[src/rtl/hub75_capture_if.sv]
// HUB75 serial stream into the capture block and reconstructed pixel writes out of it.
interface hub75_capture_if #(
    parameter int columns  = 32,
    parameter int rows     = 8,
    parameter int bitwidth = 8
);
    localparam int aw = (rows > 1) ? $clog2(rows) : 1;
    localparam int cw = (columns > 1) ? $clog2(columns) : 1;

    logic                    oclk;
    logic                    lat;
    logic                    oe;
    logic [2:0]              rgb;
    logic [aw-1:0]           addr;
    logic                    wr_en;
    logic [aw-1:0]           wr_row;
    logic [cw-1:0]           wr_column;
    logic [3*bitwidth-1:0]   wr_pixel;
    logic                    row_done;
    logic [3:0]              err;

    modport master (
        output oclk, lat, oe, rgb, addr,
        input  wr_en, wr_row, wr_column, wr_pixel, row_done, err
    );

    modport slave (
        input  oclk, lat, oe, rgb, addr,
        output wr_en, wr_row, wr_column, wr_pixel, row_done, err
    );
endinterface

[src/rtl/hub75_capture.sv]
// HUB75 stream receiver: shifts and latches column data, counts on-passes per
// pixel channel, then writes one reconstructed pixel per column for each row.
module hub75_capture #(
    parameter int columns  = 32,
    parameter int rows     = 8,
    parameter int bitwidth = 8
) (
    input  logic           clk,
    input  logic           rst,
    hub75_capture_if.slave bus
);
    localparam int aw   = (rows > 1) ? $clog2(rows) : 1;
    localparam int cw   = (columns > 1) ? $clog2(columns) : 1;
    localparam int scw  = $clog2(columns + 1);
    localparam int pw   = 3 * bitwidth;
    localparam int accw = bitwidth + 1;

    localparam logic [0:0] st_acc  = 1'b0;
    localparam logic [0:0] st_dump = 1'b1;

    localparam logic [scw-1:0]  shift_full  = scw'(columns);
    localparam logic [cw-1:0]   last_col    = cw'(columns - 1);
    localparam logic [accw-1:0] full_passes = {1'b1, {bitwidth{1'b0}}};

    logic [0:0]      state_reg;
    logic            oclk_prev_reg, lat_prev_reg, oe_prev_reg;
    logic [scw-1:0]  shift_cnt_reg, shift_cnt_next;
    logic [2:0]      shift_buf_reg  [columns];
    logic [2:0]      shift_buf_next [columns];
    logic [2:0]      latch_buf_reg  [columns];
    logic [pw-1:0]   sat_pix        [columns];
    logic [accw-1:0] pass_cnt_reg;
    logic [cw-1:0]   dump_col_reg;
    logic [aw-1:0]   row_addr_reg, lat_addr_reg;
    logic            wr_en_reg, row_done_reg;
    logic [aw-1:0]   wr_row_reg;
    logic [cw-1:0]   wr_column_reg;
    logic [pw-1:0]   wr_pixel_reg;
    logic [3:0]      err_reg;

    logic oclk_rise, lat_rise, oe_rise, oe_fall, shift_ok, row_abort, acc_step;

    function automatic logic [bitwidth-1:0] sat(input logic [accw-1:0] v);
        return v[bitwidth] ? '1 : v[bitwidth-1:0];
    endfunction

    assign oclk_rise = bus.oclk & ~oclk_prev_reg;
    assign lat_rise  = bus.lat & ~lat_prev_reg;
    assign oe_rise   = bus.oe & ~oe_prev_reg;
    assign oe_fall   = ~bus.oe & oe_prev_reg;

    assign shift_ok       = oclk_rise && (shift_cnt_reg != shift_full);
    assign shift_cnt_next = shift_ok ? shift_cnt_reg + scw'(1) : shift_cnt_reg;

    // A latch for a different row while passes are pending restarts accumulation.
    assign row_abort = lat_rise && (state_reg == st_acc) && (pass_cnt_reg != '0)
                       && (bus.addr != row_addr_reg);
    assign acc_step  = oe_rise && (state_reg == st_acc) && !row_abort
                       && (pass_cnt_reg != full_passes);

    generate
        for (genvar gi = 0; gi < columns; gi++) begin : g_col
            logic [accw-1:0] acc_r_reg, acc_g_reg, acc_b_reg;
            logic            col_clear;

            assign shift_buf_next[gi] = (shift_ok && shift_cnt_reg == scw'(gi))
                                        ? bus.rgb : shift_buf_reg[gi];
            assign col_clear = row_abort
                               || (state_reg == st_dump && dump_col_reg == cw'(gi));
            assign sat_pix[gi] = {sat(acc_r_reg), sat(acc_g_reg), sat(acc_b_reg)};

            always_ff @(posedge clk) begin
                if (rst || col_clear) begin
                    acc_r_reg <= '0;
                    acc_g_reg <= '0;
                    acc_b_reg <= '0;
                end else if (acc_step) begin
                    acc_r_reg <= acc_r_reg + accw'(latch_buf_reg[gi][2]);
                    acc_g_reg <= acc_g_reg + accw'(latch_buf_reg[gi][1]);
                    acc_b_reg <= acc_b_reg + accw'(latch_buf_reg[gi][0]);
                end
            end
        end
    endgenerate

    // The latch copies the post-shift buffer so a coincident oclk bit is included.
    always_ff @(posedge clk) begin
        if (rst) begin
            for (int i = 0; i < columns; i++) begin
                shift_buf_reg[i] <= '0;
                latch_buf_reg[i] <= '0;
            end
        end else begin
            for (int i = 0; i < columns; i++) begin
                shift_buf_reg[i] <= shift_buf_next[i];
                if (lat_rise) latch_buf_reg[i] <= shift_buf_next[i];
            end
        end
    end

    always_ff @(posedge clk) begin
        if (rst) begin
            state_reg     <= st_acc;
            oclk_prev_reg <= 1'b0;
            lat_prev_reg  <= 1'b0;
            oe_prev_reg   <= 1'b0;
            shift_cnt_reg <= '0;
            pass_cnt_reg  <= '0;
            dump_col_reg  <= '0;
            row_addr_reg  <= '0;
            lat_addr_reg  <= '0;
            wr_en_reg     <= 1'b0;
            row_done_reg  <= 1'b0;
            wr_row_reg    <= '0;
            wr_column_reg <= '0;
            wr_pixel_reg  <= '0;
            err_reg       <= '0;
        end else begin
            oclk_prev_reg <= bus.oclk;
            lat_prev_reg  <= bus.lat;
            oe_prev_reg   <= bus.oe;
            shift_cnt_reg <= lat_rise ? '0 : shift_cnt_next;
            wr_en_reg     <= 1'b0;
            row_done_reg  <= wr_en_reg && (wr_column_reg == last_col);

            if (oclk_rise && shift_cnt_reg == shift_full) err_reg[0] <= 1'b1;
            if (lat_rise) begin
                lat_addr_reg <= bus.addr;
                if (shift_cnt_next != shift_full) err_reg[1] <= 1'b1;
            end
            if (row_abort) err_reg[2] <= 1'b1;
            if (oe_rise && state_reg == st_dump) err_reg[3] <= 1'b1;

            case (state_reg)
                st_acc: begin
                    if (lat_rise && (pass_cnt_reg == '0 || row_abort))
                        row_addr_reg <= bus.addr;
                    if (row_abort)
                        pass_cnt_reg <= '0;
                    else if (acc_step)
                        pass_cnt_reg <= pass_cnt_reg + accw'(1);
                    if (oe_fall && pass_cnt_reg == full_passes && !row_abort) begin
                        state_reg    <= st_dump;
                        dump_col_reg <= '0;
                    end
                end
                default: begin
                    wr_en_reg     <= 1'b1;
                    wr_row_reg    <= row_addr_reg;
                    wr_column_reg <= dump_col_reg;
                    wr_pixel_reg  <= sat_pix[dump_col_reg];
                    dump_col_reg  <= dump_col_reg + cw'(1);
                    // A row latched during the dump becomes the next accumulation row.
                    if (dump_col_reg == last_col) begin
                        state_reg    <= st_acc;
                        pass_cnt_reg <= '0;
                        row_addr_reg <= lat_addr_reg;
                    end
                end
            endcase
        end
    end

    assign bus.wr_en     = wr_en_reg;
    assign bus.wr_row    = wr_row_reg;
    assign bus.wr_column = wr_column_reg;
    assign bus.wr_pixel  = wr_pixel_reg;
    assign bus.row_done  = row_done_reg;
    assign bus.err       = err_reg;
endmodule
[src/flat_wrapper.sv]
// flat-port wrapper written by rule: the top's interface ports become plain ports
module hub75_capture_flat 
#(
    parameter int columns  = 32,
    parameter int rows     = 8,
    parameter int bitwidth = 8
)
  (clk, rst, bus_oclk, bus_lat, bus_oe, bus_rgb, bus_addr, bus_wr_en, bus_wr_row, bus_wr_column, bus_wr_pixel, bus_row_done, bus_err);
  hub75_capture_if #(.columns(columns), .rows(rows), .bitwidth(bitwidth)) bus_i ();
  input  logic clk;
  input  logic rst;
  input wire logic [$bits(bus_i.oclk)-1:0] bus_oclk;
  input wire logic [$bits(bus_i.lat)-1:0] bus_lat;
  input wire logic [$bits(bus_i.oe)-1:0] bus_oe;
  input wire logic [$bits(bus_i.rgb)-1:0] bus_rgb;
  input wire logic [$bits(bus_i.addr)-1:0] bus_addr;
  output wire logic [$bits(bus_i.wr_en)-1:0] bus_wr_en;
  output wire logic [$bits(bus_i.wr_row)-1:0] bus_wr_row;
  output wire logic [$bits(bus_i.wr_column)-1:0] bus_wr_column;
  output wire logic [$bits(bus_i.wr_pixel)-1:0] bus_wr_pixel;
  output wire logic [$bits(bus_i.row_done)-1:0] bus_row_done;
  output wire logic [$bits(bus_i.err)-1:0] bus_err;
  assign bus_i.oclk = bus_oclk;
  assign bus_i.lat = bus_lat;
  assign bus_i.oe = bus_oe;
  assign bus_i.rgb = bus_rgb;
  assign bus_i.addr = bus_addr;
  assign bus_wr_en = bus_i.wr_en;
  assign bus_wr_row = bus_i.wr_row;
  assign bus_wr_column = bus_i.wr_column;
  assign bus_wr_pixel = bus_i.wr_pixel;
  assign bus_row_done = bus_i.row_done;
  assign bus_err = bus_i.err;
  hub75_capture #(.columns(columns), .rows(rows), .bitwidth(bitwidth)) u_core (.clk(clk), .rst(rst), .bus(bus_i));
endmodule
[config.mk]
export PLATFORM = ihp-sg13g2
export DESIGN_NAME = hub75_capture_flat
export DESIGN_NICKNAME = d
export VERILOG_FILES = /design/src/rtl/hub75_capture_if.sv /design/src/rtl/hub75_capture.sv /design/src/flat_wrapper.sv
export SDC_FILE = /design/constraint.sdc
export NUM_CORES = 2
export LEC_CHECK = 0
export BUFFER_PORTS_ARGS = -buffer_cell sg13g2_buf_2
export CAP_MARGIN = 30
export CELL_PAD_IN_SITES_DETAIL_PLACEMENT = 0
export CELL_PAD_IN_SITES_GLOBAL_PLACEMENT = 1
export CORE_MARGIN = 20
export CORE_UTILIZATION = 52
export CTS_CLUSTER_SIZE = 5
export DETAILED_ROUTE_END_ITERATION = 8
export PLACE_DENSITY_LB_ADDON = 0.1
export SETUP_SLACK_MARGIN = 0.1
export SLEW_MARGIN = 30
export SYNTH_ARGS = -nofsm -noshare
export SYNTH_HDL_FRONTEND = slang
export SYNTH_SLANG_ARGS = --single-unit
[constraint.sdc]
create_clock -name clk -period 2.05 [get_ports clk]
set_input_delay 0.3075 -clock clk [delete_from_list [all_inputs] [get_ports clk]]
set_output_delay 0.3075 -clock clk [all_outputs]
set_load 0.03 [all_outputs]
==> run summary <==
number of global-route vias before repair - 56700
Rel. slew slack - 0.838
worst path required time - 2.35 ns
setup TNS - 0 ns
Setup crit end kind - flop
die area - 280000 um2
fill count - 12300
First DRT Iteration DRCs - 3627
Main synth FF type - dfrbpq_1
Metal4 wire len - 17100 um
pre-CTS setup slack - -0.280 ns
Synth Register Bits - 1124
sequential fraction of the synthesis area - 0.443
CTS Buf Count - 306
core area - 236000 um2
Setup Crit Path Kind - reg -> reg
Worst Path Max Fanout - 8
CTS tree - built
critical path, cell by cell - or2_2 -> nor2_1 -> buf_4 -> buf_1 -> o21ai_1 -> nand4_1 -> nor4_2 -> a221oi_1
total grt overflow - 0
average wire per standard cell - 35.7 um
Hold Vio Cnt, Final - 0
most common cell after layout, fill and taps aside - nor2_1
worst hold start - rst
GRT Total Usage - 0.147
DRT antenna net count - 0
Root Buffer Master - buf_16
first-pass GRT wire length - 464000 um
Syn Inst Count - 7869
Routed WL - 326000 um
R2R Path Start - u_core.dump_col_reg[2]
drt via density - 6.22
buffer and inverter count on the worst path - 2
initial antenna violation count - 0
HPWL Detailed - 264000 um
RSZ-0062 raised after global routing - yes
Post-Place Cells - 8782
Slew Viols, Final - 0
Synth Warn # - 1
violated checks - max-fanout violations
design area - 144000 um2
number of remaining DRC errors - 0
Clock Latency Late Sink - 0.44 ns
nets - 9123
Cell Area, Synth - 124000 um2
CP startpoint - u_core.dump_col_reg[2]
Die Height - 529 um
synthesis-to-layout area growth - 15.6%
Die Wd - 529 um
row count - 128
global placer's final weighted congestion - 0.562
Clock transition at path regs - 0.02 ns
max_cap viols - 0
distinct cell type count after synthesis - 39
Max clock buf depth - 4
Final min period - 1.97 ns
Layout Skew - 0.0136 ns
Slowest Stage Delay on Critical Path - 0.30 ns
P_leak - 6630 nW
initial core utilization - 0.526
1st-pass router iterations - 7
largest net degree at the start of global routing - 17
wl on Metal2 - 146000 um
register-to-register setup slack - 0.08 ns
IO Port Bufs - 48
critical path's top delay family - simple AND/OR/NAND/NOR gates
share of layout cells above drive strength 1 - 0.0882
crit share post-route - 0.961
max-fanout violation count - 1
# IOs - 49
Startpoint Class - flop
DP Area - 128000 um2
DR WL Metal3 - 161000 um
H-tree levels - 6
most frequent cells in the layout - nor2_1, dfrbpq_1, tiehi
Hold Path Class - in -> reg
total chip power - 65.6 mW
Worst-Margin Slew - 0.406 ns
Avg Inst Size Synth - 15.8 um2
outcome - finished, violations left
Critical Path Slowest Stage Cell - nand4_1
Final WS setup - 0.0805 ns
Fmax achieved - 508 MHz
Finished Layout Cells - 9144
register area - 55100 um2
via count - 56900
# setup viols final - 0
PwrDens - 457 nW/um2
Clock Sink Count - 1124
multi-input logic area - 53600 um2
VDD IR max - 25.8 mV
# Taps - 0
crit path DAT - 2.27 ns
[routing by layer]
layer,global-route usage,vias to the layer above,share of wire
Metal4,0.00905,102,0.052
Metal2,0.317,26400,0.45
Metal3,0.266,1996,0.49
Metal5,0.00231,-,0.0073
Metal1,-,28400,-
[kinds of logic (layout without fill, tap and decap cells)]
logic type,count (synthesis),count (layout),share of synthesized area
AOI/OAI and AO/OA,792,792,0.0611
xor gates and xnor gates,798,798,0.0933
buffers and inverters,1521,1671,0.126
DFF,1124,1124,0.443
muxes,126,126,0.0200
other,1,1126,0.0000584
and+or+nand+nor,3507,3507,0.256
[report_power, final]
part	switching [mW]	internal, mW	total (mW)
combinational	1.66	0.648	2.31
sequential	0.245	30.0	30.3
clock	9.22	23.8	33.1
[layout make-up]
| type | count | share of cell area |
|---|---|---|
| clock inverter | 1 | 0.0000379 |
| inverter | 240 | 0.00911 |
| multi-input combinational | 5223 | 0.374 |
| timing repair buffer | 1093 | 0.0703 |
| tie | 1124 | 0.0568 |
| sequential | 1124 | 0.384 |
| clock buffer | 337 | 0.106 |
| antenna | 2 | 0.0000758 |
[metrics by stage]
stage,utilization,hold WS (ns)
after global placement,0.541,0.282
final,0.608,0.197
after detailed placement,0.541,0.276
after floorplan,-,0.276
after global routing,0.608,0.0862
after CTS,0.607,0.0696
[repair_timing]
action / CTS / global route
hold endpoints to repair: 6 / 0
pin swaps: 2 / 11
resized for setup: 7 / 31
setup endpoints to repair: 60 / 124
hold buffers: 6 / 0
setup buffers: 8 / 8
[tightest hold or removal path: stages]
cell	delay [ns]
buf_2	0.13
nor2_1	0.06
a21o_1	0.11
[synth_stat cells (161+ instances only)]
| cell type | instances | share of area |
|---|---|---|
| nor2_1 | 1232 | 0.072 |
| xnor2_1 | 478 | 0.056 |
| dfrbpq_1 | 1124 | 0.44 |
| buf_1 | 837 | 0.049 |
| inv_1 | 239 | 0.010 |
| xor2_1 | 320 | 0.037 |
| nand2_1 | 204 | 0.012 |
| nand3_1 | 379 | 0.028 |
| o21ai_1 | 564 | 0.041 |
| nor4_1 | 191 | 0.017 |
| nand4_1 | 406 | 0.036 |
| and2_1 | 161 | 0.012 |
| nor3_1 | 546 | 0.040 |
[path summary, 6_finish.rpt]
check                            endpoint  depth (start not counted)
hold reg to reg         u_core.bus.err[0]                          2
setup / recovery  u_core.bus.wr_pixel[14]                          8
setup reg to reg  u_core.bus.wr_pixel[14]                          8
hold / removal     u_core.pass_cnt_reg[1]                          3
Note: power is estimated with default switching activity, not from simulation.
